### src/rtl/dist_pkg.sv
// Shared definitions for distribution fetch: state encodings, default
// geometry constants and the word address offset helper.
package dist_pkg;

  localparam int DIST_WORD_W    = 32;
  localparam int DIST_NUM_WORDS = 8;
  localparam int DIST_TIMEOUT   = 255;

  typedef enum logic [2:0] {
    ST_IDLE     = 3'd0,
    ST_REQ      = 3'd1,
    ST_WAIT     = 3'd2,
    ST_DATA_OUT = 3'd3,
    ST_ERROR    = 3'd4
  } dist_state_t;

  // Byte offset of word idx; one word spans WORD_W/32 32-bit lanes.
  function automatic logic [31:0] dist_word_offset(input logic [31:0] idx,
                                                   input int          word_w);
    return idx * 32'(4 * (word_w / 32));
  endfunction

endpackage

### src/rtl/dist_word_reader.sv
// Single-word read handshake: raises mem_req for the issue and wait
// cycles, holds the address captured at issue, qualifies acks and
// flags a timeout when the wait runs TIMEOUT cycles without an ack.
module dist_word_reader
  import dist_pkg::*;
#(
  parameter int TIMEOUT = DIST_TIMEOUT
) (
  input  logic        clk,
  input  logic        rst,
  input  logic        i_issue,
  input  logic        i_wait,
  input  logic [31:0] i_addr,
  input  logic        mem_ack,
  output logic        mem_req,
  output logic [31:0] mem_addr,
  output logic        o_ack,
  output logic        o_timeout
);

  localparam int TW = $clog2(TIMEOUT + 1);

  logic [TW-1:0] r_tmo;
  logic [31:0]   r_addr;
  logic          w_tmo_last;

  // An ack only counts once the request has been visible for a full
  // cycle, so an ack coinciding with the issue cycle is dropped.
  assign mem_req    = i_issue | i_wait;
  assign mem_addr   = i_issue ? i_addr : (i_wait ? r_addr : 32'h0);
  assign o_ack      = i_wait & mem_ack;
  assign w_tmo_last = (r_tmo == TW'(TIMEOUT - 1));
  assign o_timeout  = i_wait & ~mem_ack & w_tmo_last;

  // Capture the request address at issue so it stays put while waiting.
  always_ff @(posedge clk or posedge rst) begin
    if (rst) begin
      r_addr <= 32'h0;
    end else if (i_issue) begin
      r_addr <= i_addr;
    end
  end

  // Wait-cycle counter, restarted on every issue (the only way into WAIT).
  always_ff @(posedge clk or posedge rst) begin
    if (rst) begin
      r_tmo <= '0;
    end else if (i_issue) begin
      r_tmo <= '0;
    end else if (i_wait && !mem_ack && !w_tmo_last) begin
      r_tmo <= r_tmo + TW'(1);
    end
  end

endmodule

### src/rtl/dist_fetch_unit.sv
// Distribution fetch unit: on a decode request, reads NUM_WORDS words
// starting at rs1, assembles them into a buffer and publishes the whole
// distribution at once with a one-cycle valid, stalling the pipeline
// for the duration. A word that never acks aborts the fetch with a
// sticky error.
module dist_fetch_unit
  import dist_pkg::*;
#(
  parameter  int WORD_W    = DIST_WORD_W,
  parameter  int NUM_WORDS = DIST_NUM_WORDS,
  parameter  int TIMEOUT   = DIST_TIMEOUT,
  localparam int DIST_W    = WORD_W * NUM_WORDS
) (
  input  logic              clk,
  input  logic              rst,
  input  logic              DUCtrl,
  input  logic [31:0]       rs1,
  output logic              mem_req,
  output logic [31:0]       mem_addr,
  input  logic              mem_ack,
  input  logic [WORD_W-1:0] mem_rdata,
  output logic [DIST_W-1:0] DU_result,
  output logic              du_valid,
  output logic              du_clk_stall,
  output logic              du_error
);

  localparam int            CW   = (NUM_WORDS > 1) ? $clog2(NUM_WORDS) : 1;
  localparam logic [CW-1:0] LAST = CW'(NUM_WORDS - 1);

  generate
    if ((WORD_W < 32) || ((WORD_W % 32) != 0)) begin : g_bad_word_w
      $error("dist_fetch_unit: WORD_W must be a non-zero multiple of 32");
    end
    if (NUM_WORDS < 1) begin : g_bad_num_words
      $error("dist_fetch_unit: NUM_WORDS must be at least 1");
    end
    if (TIMEOUT < 1) begin : g_bad_timeout
      $error("dist_fetch_unit: TIMEOUT must be at least 1");
    end
  endgenerate

  dist_state_t       r_state;
  dist_state_t       w_next;
  logic [31:0]       r_base;
  logic [CW-1:0]     r_cnt;
  logic [DIST_W-1:0] r_buf;
  logic [DIST_W-1:0] w_buf_next;
  logic [DIST_W-1:0] r_result;
  logic              r_valid;
  logic              r_error;
  logic              w_accept;
  logic              w_is_last;
  logic              w_issue;
  logic              w_wait;
  logic              w_ack;
  logic              w_timeout;
  logic              w_stall;
  logic [31:0]       w_addr;

  assign w_issue   = (r_state == ST_REQ);
  assign w_wait    = (r_state == ST_WAIT);
  assign w_accept  = (r_state == ST_IDLE) && DUCtrl;
  assign w_is_last = (r_cnt == LAST);
  assign w_addr    = r_base + dist_word_offset(32'(r_cnt), WORD_W);

  dist_word_reader #(
    .TIMEOUT (TIMEOUT)
  ) u_reader (
    .clk       (clk),
    .rst       (rst),
    .i_issue   (w_issue),
    .i_wait    (w_wait),
    .i_addr    (w_addr),
    .mem_ack   (mem_ack),
    .mem_req   (mem_req),
    .mem_addr  (mem_addr),
    .o_ack     (w_ack),
    .o_timeout (w_timeout)
  );

  // State register.
  always_ff @(posedge clk or posedge rst) begin
    if (rst) begin
      r_state <= ST_IDLE;
    end else begin
      r_state <= w_next;
    end
  end

  // Next-state logic; unknown encodings fall back to IDLE. DUCtrl is
  // only looked at in IDLE, so requests during a fetch are dropped.
  always_comb begin
    w_next = ST_IDLE;
    case (r_state)
      ST_IDLE:     w_next = DUCtrl ? ST_REQ : ST_IDLE;
      ST_REQ:      w_next = ST_WAIT;
      ST_WAIT: begin
        if (w_ack) begin
          w_next = w_is_last ? ST_DATA_OUT : ST_REQ;
        end else if (w_timeout) begin
          w_next = ST_ERROR;
        end else begin
          w_next = ST_WAIT;
        end
      end
      ST_DATA_OUT: w_next = ST_IDLE;
      ST_ERROR:    w_next = ST_IDLE;
      default:     w_next = ST_IDLE;
    endcase
  end

  // Stall covers the whole fetch including the accepting IDLE cycle.
  always_comb begin
    w_stall = 1'b0;
    case (r_state)
      ST_REQ, ST_WAIT, ST_DATA_OUT, ST_ERROR: w_stall = 1'b1;
      ST_IDLE:                                w_stall = DUCtrl;
      default:                                w_stall = 1'b0;
    endcase
  end

  // Buffer image including the word being acked this cycle.
  always_comb begin
    w_buf_next = r_buf;
    if (w_ack) begin
      w_buf_next[r_cnt*WORD_W +: WORD_W] = mem_rdata;
    end
  end

  // Fetch bookkeeping: base/counter, word buffer and sticky error.
  always_ff @(posedge clk or posedge rst) begin
    if (rst) begin
      r_base  <= 32'h0;
      r_cnt   <= '0;
      r_buf   <= '0;
      r_error <= 1'b0;
    end else begin
      if (w_accept) begin
        r_base  <= rs1;
        r_cnt   <= '0;
        r_error <= 1'b0;
      end
      if (w_ack) begin
        r_buf <= w_buf_next;
        if (!w_is_last) begin
          r_cnt <= r_cnt + CW'(1);
        end
      end
      if (w_timeout) begin
        r_error <= 1'b1;
      end
    end
  end

  // Result and valid are loaded on the edge into DATA_OUT so the full
  // distribution and its pulse appear together, only in that cycle.
  always_ff @(posedge clk or posedge rst) begin
    if (rst) begin
      r_result <= '0;
      r_valid  <= 1'b0;
    end else begin
      r_valid <= 1'b0;
      if (w_ack && w_is_last) begin
        r_result <= w_buf_next;
        r_valid  <= 1'b1;
      end
    end
  end

  assign DU_result    = r_result;
  assign du_valid     = r_valid;
  assign du_error     = r_error;
  assign du_clk_stall = w_stall & ~rst;

endmodule

### config.mk
export PLATFORM = asap7
export DESIGN_NAME = dist_fetch_unit
export DESIGN_NICKNAME = d
export VERILOG_FILES = /design/src/rtl/dist_pkg.sv /design/src/rtl/dist_word_reader.sv /design/src/rtl/dist_fetch_unit.sv
export SDC_FILE = /design/constraint.sdc
export NUM_CORES = 1
export LEC_CHECK = 0
export ABC_AREA = 0
export BUFFER_PORTS_ARGS = -buffer_cell BUFx4_ASAP7_75t_R
export CORE_UTILIZATION = 62
export CORNER = TC
export DETAILED_ROUTE_END_ITERATION = 10
export GPL_TIMING_DRIVEN = 0
export HOLD_SLACK_MARGIN = 15.0
export PLACE_DENSITY = 0.94
export SYNTH_ARGS = -nofsm -noshare
export SYNTH_HDL_FRONTEND = slang
export SYNTH_HIERARCHICAL = 1
export SYNTH_MINIMUM_KEEP_SIZE = 0
export SYNTH_SLANG_ARGS = --single-unit
### constraint.sdc
# times in ps, capacitances in fF
create_clock -name clk -period 6270 [get_ports clk]
set_clock_uncertainty 10 [all_clocks]
set_input_delay 940.5 -clock clk [delete_from_list [all_inputs] [get_ports clk]]
set_output_delay 940.5 -clock clk [all_outputs]
set_load 0.5 [all_outputs]
==> results of run 1 <==
==> final timing paths <==
path                            start        endpoint  slack (ps)  cells past startpoint
min in group asynchronous         rst      r_base[24]         851                      2
max reg2reg                r_state[2]   DU_result[29]        5816                     11
min reg2reg                r_buf[202]  DU_result[202]          52                      2
max                               rst    du_clk_stall        4151                      6
min                        r_buf[202]  DU_result[202]          52                      2
max in group asynchronous         rst  DU_result[143]        5144                      6
==> cell type report <==
| class | count | area [um2] | share of cell area (%) |
|---|---|---|---|
| Inverter | 278 | 12.2 | 2.82 |
| Buffer | 135 | 9.99 | 2.30 |
| Tie cell | 560 | 24.5 | 5.65 |
| Clock inverter | 15 | 1.87 | 0.430 |
| Tap cell | 174 | 5.07 | 1.17 |
| Timing Repair Buffer | 369 | 40.7 | 9.39 |
| Clock buffer | 36 | 10.1 | 2.32 |
| Multi-Input combinational cell | 1254 | 117 | 27.0 |
| Sequential cell | 560 | 212 | 48.9 |
==> routing by layer <==
layer,vias to the layer above,GRT usage [%],share of wire (%)
M1,8340,-,-
M2,13200,32.7,27
M3,2440,33.1,53
M4,280,4.30,16
M5,4,3.16,3.5
M6,0,0,0.012
M7,-,0,0
==> cell usage in the layout (no fill, tap or decap), types with 20 or more instances in the layout <==
cell and instances:
TIEHIx1 560, INVx1 276, XOR2x2 21, OR3x1 20, NAND2x1 288, AO21x1 261, BUFx2 134, BUFx16f 27
OA21x2 290, DFFASRHQNx1 560, BUFx4 358, AND2x2 40, AND3x1 41, NOR2x1 229
==> registers in the layout (all words and copies together), names as in the netlist <==
name and cells:
DU_result 256, r_buf 224, r_base 32, u_reader/r_addr 32, u_reader/r_tmo 8, r_cnt 3
r_state 3, du_error 1, du_valid 1
==> worst max-delay path: cells and delay by family <==
kind,cells,cell delay [ps]
AO/OA/AOI/OAI,1,44
buffers and inverters,5,175
==> stage by stage <==
stage                     setup slack, ps  instances  hold WS, ps
final                                4151       3381         51.8
after floorplan                      2580       2787         53.8
after global routing                 4132       3381         54.7
after global placement               2140       3319         55.0
after CTS                            4138       3381         53.3
after detailed placement             4139       3330         56.0
==> power groups by stage <==
stage / combinational [mW] / clock (mW) / sequential, mW
6_report: 0.0996 / 0.0718 / 0.145
5_1_grt: 0.104 / 0.0745 / 0.146
4_1_cts: 0.0991 / 0.0716 / 0.145
3_5_place_dp: 0.0982 / 0 / 0.147
3_3_place_gp: 0.0953 / 0 / 0.149
2_1_floorplan: 0.0737 / 0 / 0.146
==> cells by family (layout without fill, tap and decap cells) <==
kind of cell / Yosys count / in the layout / share of synthesized area (%)
compound gates: 570 / 570 / 15.6
xor+xnor: 25 / 25 / 1.14
fa+ha+maj: 1 / 1 / 0.0581
buf+inv: 413 / 833 / 6.30
flops: 560 / 560 / 60.4
other cells: 2 / 560 / 0.0249
simple gates: 658 / 658 / 16.5
==> metrics, run 1 <==
status=finished, final reports clean; Power, Total=0.316 mW; RSZ-0062 raised after global routing=false; Core ar.=between 500 and 600 um2; crit share post-route=33.8%; cell row count=87; DP Area=~420 um2; Final Util=77.7%; htree depth=1; Final Slew Violations=0; ys flop type=DFFASRHQNx1; GPL Wtd Cong=between 0.6 and 0.7; sw power=a little over 0.1 mW; Sequential Power Share=around 46%; endpoint class of the critical path=output port; crit path kind=input pin to output port; Layout area overhead=23.4%; WL M4=~1400 um; die area=roughly 670 um2; wire length on M2=approximately 2300 um; first-pass GRT wire length=~13000 um; Hold-fix buffers, CTS=0; post-route cell area=roughly 430 um2; Syn Inst Count=2229; clock root buffer master=BUFx8; MaxCap Viol Count=0; CP Launch Type=input pin; Resized Gates After CTS=0; detailed placer's ending HPWL=approximately 6400 um; Slowest cell on crit path=BUFx24; fraction of registers with async set/reset=100%; CTS tree=built; DR pass1 iterations=4; slew margin rel.=between 50 and 60%; Mapped Area=about 350 um2; Fin. Hold Viols=0; cell area power density=roughly 730 mW/mm2; Power Internal=around 0.21 mW; setup bufs post-CTS=0; worst-path cell chain=BUFx4, INVx4, BUFx24, BUFx24, OA211x2, BUFx4; Iter 0 DRT Violations=approximately 620; Sink Count=560; number of global-route vias before repair=22500; Crit path required time=5320 ps; setup TNS=0 ps; switch share=approximately a third; sequential share of the synthesized area=between 60% and 70%; Congestion Overflow GR=0; post-synth top area share=60.4%; Critical Path AT=1169 ps; die width=~26 um; Post-synth top cells=DFFASRHQNx1, OA21x2, NAND2x1; IO Count=360; Post-Syn Area per Cell=~0.16 um2; DIE HEIGHT=approximately 26 um; VDD IR-drop max=slightly below 0.3 mV; Comb pwr share=around a third; top post-synthesis cells by area=DFFASRHQNx1, OA21x2, NAND2x1; distinct cell type count after synthesis=29; f_max=roughly 0.47 GHz; Total GRT Usage=between 10 and 15%; Critical Path Fanout Max=56; worst hold path type=flip-flop to flip-flop; vias per cell=7.18; # nets final=approximately 3300; largest net degree at the start of global routing=66; Initial Util=between 60% and 70%; Worst-Margin Slew=roughly 140 ps; fill cell total of the finished layout=~2200; vias=around 24000; WL per Instance=2.48 um; most common cell in the netlist=DFFASRHQNx1; number of remaining DRC errors=0; Worst-Skew Late Latency=between 100 and 150 ps; Tmin final=~2100 ps; Worst path max stage delay=55 ps; share of layout cells above drive strength 1=29.1%; YS warnings=33; FF+latch count, synth=between 500 and 600; area leader, netlist=DFFASRHQNx1; # setup viols final=0; Port Buf Inserts=approximately 360; maximum buffer depth of the clock tree=3; Clock Power Share=between 20% and 30%; antenna-violating nets left=0; DR WL M3=4430 um; # diodes=0; Reg clk slew, reported paths=about 20 ps; Inserted Clock Buffers=28; Pleak=about 350 nW; Total Wirelength=around 8400 um
(Power assumes the default switching activity.)
==> inputs of run 2 (changes only) <==
Settings changed: CORE_UTILIZATION 62 to 53, PLACE_DENSITY 0.94 to 0.87.
Clock period 6270 ps to 1780 ps, I/O delays scaled along.
==> metrics, run 2 (synthesized netlist as in run 1, its figures left out) <==
status=finished, final reports clean (unchanged); Total Wirelength=7980 um (was 8370 um); critical path's most frequent cell=OR4x1; antenna-violating nets left=0 (unchanged); Total GRT Usage=12.3% (was 15.0%); f_max=approximately 1.2 GHz; Critical Path AT=535 ps (was 1169 ps); IO Count=360 (unchanged); Tmin final=a little over 800 ps; crit share post-route=~46%; Reg clk slew, reported paths=25 ps (was 20 ps); clock root buffer master=BUFx8 (unchanged); Inserted Clock Buffers=29 (was 28); Sequential Power Share=45.8% (about the same); Crit path required time=1503 ps (was 5320 ps); worst-path cell chain=BUFx6f, OA211x2, OR5x1, OR4x1, OR4x1, XOR2x2, OA21x2, AND2x2, BUFx4 (was BUFx4, INVx4, BUFx24, BUFx24, OA211x2, BUFx4); Clock Power Share=23.2% (was 22.7%); Comb pwr share=31.0% (was 31.5%); cell area power density=2560 mW/mm2 (was 729 mW/mm2); # diodes=0 (unchanged); CP Launch Type=flip-flop (was input pin); first-pass GRT wire length=11900 um (was 12700 um); setup bufs post-CTS=0 (unchanged); Core ar.=659 um2 (was 558 um2); DIE HEIGHT=27.8 um (was 25.8 um); Final Slew Violations=0 (unchanged); hold_ws=52.0 ps (was 51.8 ps); slew margin rel.=35.1% (was 54.8%); number of flip-flops in the largest register=256 (unchanged); Fin. Hold Viols=0 (unchanged); Worst path max stage delay=74 ps (was 55 ps); number of global-route vias before repair=21100 (was 22500); die width=27.8 um (was 25.8 um); vias per cell=6.82 (was 7.18); wire length on M2=2380 um (was 2270 um); number of remaining DRC errors=0 (unchanged); Power Internal=0.759 mW (was 0.215 mW); Hold-fix buffers, CTS=0 (unchanged); Iter 0 DRT Violations=613 (was 624); largest net degree at the start of global routing=106 (was 66); Critical Path Fanout Max=10 (was 56); worst hold path type=flip-flop to flip-flop (unchanged); non-filler cells, final=3444 (was 3381); Worst-Skew Late Latency=104 ps (was 103 ps); Slowest cell on crit path=DFFASRHQNx1 (was BUFx24); Port Buf Inserts=358 (unchanged); GPL Wtd Cong=0.592 (was 0.619); CTS tree=built (unchanged); Worst-Margin Slew=208 ps (was 145 ps); most frequent cells in the layout=DFFASRHQNx1, TIEHIx1, BUFx4 (unchanged); RSZ-0062 raised after global routing=false (unchanged); # nets final=3253 (was 3255); # setup viols final=0 (unchanged); DR WL M3=4060 um (was 4430 um); htree depth=1 (unchanged); cell row count=95 (was 87); Resized Gates After CTS=0 (unchanged); Initial Util=53.3% (was 63.0%); crit path kind=flip-flop to output port (was input pin to output port); die area=770 um2 (was 666 um2); switch share=31.7% (was 32.0%); Sink Count=560 (unchanged); Pleak=350 nW (was 351 nW); WL M4=1300 um (was 1380 um); endpoint class of the critical path=output port (unchanged); maximum buffer depth of the clock tree=3 (unchanged); sw power=0.352 mW (was 0.101 mW); DP Cell Count=3391 (was 3330); VDD IR-drop max=1.50 mV (was 0.296 mV); Layout area overhead=23.7% (was 23.4%); setup TNS=0 ps (unchanged); share of layout cells above drive strength 1=29.1% (about the same); DR pass1 iterations=4 (unchanged); MaxCap Viol Count=0 (unchanged); Congestion Overflow GR=0 (unchanged); WL per Instance=2.32 um (was 2.48 um); vias=23500 (was 24300); detailed placer's ending HPWL=6120 um (was 6370 um)
==> run 2: worst max-delay path, delay by kind of cell, from the launching register on <==
kind	cells	cell delay, ps
and+or+nand+nor	4	203
xor gates and xnor gates	1	36
buffers and inverters	2	54
DFF	1	74
AOI/OAI and AO/OA	2	60
==> run 2: power groups by stage <==
stage	clock network, mW	logic [mW]	registers, mW
finish	0.258	0.345	0.509
global route	0.268	0.362	0.514
CTS	0.259	0.345	0.509
detailed placement	0	0.343	0.516
global placement	0	0.336	0.520
floorplan	0	0.259	0.511
==> run 2: layer usage <==
| layer | vias to the layer above | GRT usage, % |
|---|---|---|
| M7 | - | 0 |
| M6 | 2 | 0 |
| M5 | 2 | 2.11 |
| M4 | 256 | 4.23 |
| M3 | 1919 | 26.5 |
| M2 | 13000 | 27.4 |
| M1 | 8337 | - |
==> run 2: through the flow <==
| step | instance area, um2 | total power [mW] | utilization [%] | worst slack (ps) |
|---|---|---|---|---|
| global route | 435 | 1.14 | 66.0 | 957 |
| finish | 435 | 1.11 | 66.0 | 968 |
| CTS | 435 | 1.11 | 66.0 | 964 |
| detailed placement | 423 | 0.859 | 64.1 | 1016 |
| floorplan | 376 | 0.770 | - | 307 |
| global placement | 419 | 0.856 | 63.6 | 23.0 |
==> run 2: final timing paths <==
kind	cells past startpoint	startpoint	end	slack, ps
max in group asynchronous	5	rst	r_buf[79]	1377
worst min register to register	2	r_buf[26]	DU_result[26]	52
worst min-delay path	2	r_buf[26]	DU_result[26]	52
worst max register to register	11	r_state[1]	DU_result[90]	1331
min in group asynchronous	2	rst	r_base[28]	167
worst max-delay path	9	r_cnt[1]	mem_addr[31]	968
==> run 2: cell type report <==
| type | count | area [um2] |
|---|---|---|
| fill | 3160 | 224 |
| sequential | 560 | 212 |
| timing repair buffer | 366 | 39.6 |
| inverter | 278 | 12.3 |
| clock inverter | 16 | 2.08 |
| clock buffer | 37 | 10.3 |
| buffer | 135 | 9.99 |
| multi-input combinational | 1254 | 117 |
| tie | 560 | 24.5 |
| tap | 238 | 6.94 |
==> inputs of run 3 (changes only) <==
Clock period 1780 ps to 670 ps, I/O delays scaled along.
==> metrics, run 3 (synthesized netlist as in run 1, its figures left out) <==
GPL Wtd Cong=0.586 (was 0.592); Reg clk slew, reported paths=20 ps (was 25 ps); detailed placer's ending HPWL=6080 um (was 6120 um); IO Count=360 (unchanged); wire length on M2=2440 um (was 2380 um); Pleak=350 nW (about the same); # setup viols final=0 (unchanged); endpoint class of the critical path=output port (unchanged); DP Cell Count=3389 (was 3391); crit share post-route=between 90% and 100%; Critical Path AT=543 ps (was 535 ps); GR Layer Usage M4=4.07% (was 4.23%); CP Launch Type=flip-flop (unchanged); number of flip-flops in the largest register=256 (unchanged); slew margin rel.=-18.7% (was 35.1%); die width=27.8 um (unchanged); crit path launch=r_cnt[1] (unchanged); CTS tree=built (unchanged); Layout area overhead=24.0% (was 23.7%); busiest grt layer=M2 (unchanged); cell row count=95 (unchanged); Congestion Overflow GR=0 (unchanged); DP Area=422 um2 (was 423 um2); Resized Gates After CTS=0 (unchanged); Core ar.=659 um2 (unchanged); clock root buffer master=BUFx8 (unchanged); antenna-violating nets left=0 (unchanged); die area=770 um2 (unchanged); Fin. Hold Viols=0 (unchanged); MaxCap Viol Count=0 (unchanged); share of layout cells above drive strength 1=29.6% (was 29.1%); failing checks=max-slew violations; Critical Path Fanout Max=10 (unchanged); # diodes=0 (unchanged); Iter 0 DRT Violations=528 (was 613); DR WL M3=4070 um (was 4060 um); Port Buf Inserts=358 (unchanged); worst hold path type=input pin to flip-flop (was flip-flop to flip-flop); Worst-Skew Late Latency=102 ps (was 104 ps); first-pass GRT wire length=12000 um (was 11900 um); Setup WS pre-CTS=131 ps (was 1016 ps); setup TNS=0 ps (unchanged); VDD IR-drop max=2.86 mV (was 1.50 mV); number of global-route vias before repair=21300 (was 21100); WL per Instance=2.31 um (was 2.32 um); htree depth=1 (unchanged); Total Wirelength=8030 um (was 7980 um); M2 GRT Util=27.9% (was 27.4%); largest net degree at the start of global routing=138 (was 106); min-delay src=rs1[4] (was r_buf[26]); Hold-fix buffers, CTS=18 (was 0); Tmin final=653 ps; Worst-Margin Slew=380 ps (was 208 ps); Inserted Clock Buffers=29 (unchanged); Setup WS post-layout=16.6 ps (was 968 ps); most frequent cells in the layout=DFFASRHQNx1, TIEHIx1, BUFx4 (unchanged); Initial Util=53.3% (unchanged); worst r2r src=r_state[2] (was r_state[1]); Final Slew Violations=91 (was 0); crit path kind=flip-flop to output port (unchanged); vias per cell=6.74 (was 6.82); # nets final=3278 (was 3253); RSZ-0062 raised after global routing=false (unchanged); Crit path required time=560 ps (was 1503 ps); status=finished with violations (was finished, final reports clean); non-filler cells, final=3468 (was 3444); setup bufs post-CTS=0 (unchanged); post-route cell area=436 um2 (was 435 um2); vias=23400 (was 23500); DIE HEIGHT=27.8 um (unchanged); maximum buffer depth of the clock tree=3 (unchanged); f_max=roughly 1.5 GHz; WL M4=1290 um (was 1300 um); Total GRT Usage=12.3% (about the same); Sink Count=560 (unchanged); DR pass1 iterations=4 (unchanged); number of remaining DRC errors=0 (unchanged); M3 GRT Util=26.5% (about the same); cell area power density=6800 mW/mm2 (was 2560 mW/mm2)
run 3: worst max-delay path: stages (launching register included):
cell	delay [ps]
DFFASRHQNx1	76
BUFx6f	31
OA211x2	38
OR5x1	71
OR4x1	67
OR4x1	52
XOR2x2	37
OA21x2	21
AND2x2	19
BUFx4	23
run 3: where the power goes:
group	total [mW]	leakage (nW)	switching, mW	internal, mW
Clock	0.692	18.2	0.341	0.351
Combinational	0.918	238	0.391	0.528
Sequential	1.35	94.0	0.199	1.15
Total	2.96	350	0.930	2.03
run 3: worst paths after layout:
path | to | slack, ps | cells past startpoint
setup / recovery | mem_addr[31] | 17 | 9
hold / removal | r_base[4] | 21 | 2
setup reg to reg | DU_result[189] | 216 | 11
hold reg to reg | DU_result[10] | 52 | 2
max in group asynchronous | DU_result[123] | 327 | 5
min in group asynchronous | r_base[29] | 23 | 3
run 3: metal layers:
layer	part of all wire, %	vias to the layer above
M1	-	8386
M2	30	12900
M3	51	1903
M4	16	243
M5	2.8	2
M6	0.037	0
M7	0	-
run 3: metrics by stage:
step	hold slack (ps)	util [%]	power (mW)
after floorplan	53.8	-	2.04
after global placement	55.0	63.6	2.26
after detailed placement	55.7	64.0	2.28
after CTS	15.4	66.0	2.96
after global routing	15.0	66.1	3.04
final	21.5	66.1	2.96
run 3: final cells by class:
class / count / area (um2)
tap: 238 / 6.94
clock inverter: 10 / 1.01
multi-input combinational: 1254 / 117
fill: 3150 / 223
buffer: 135 / 9.99
sequential: 560 / 212
clock buffer: 42 / 11.0
timing repair buffer: 391 / 40.7
tie: 560 / 24.5
inverter: 278 / 12.5
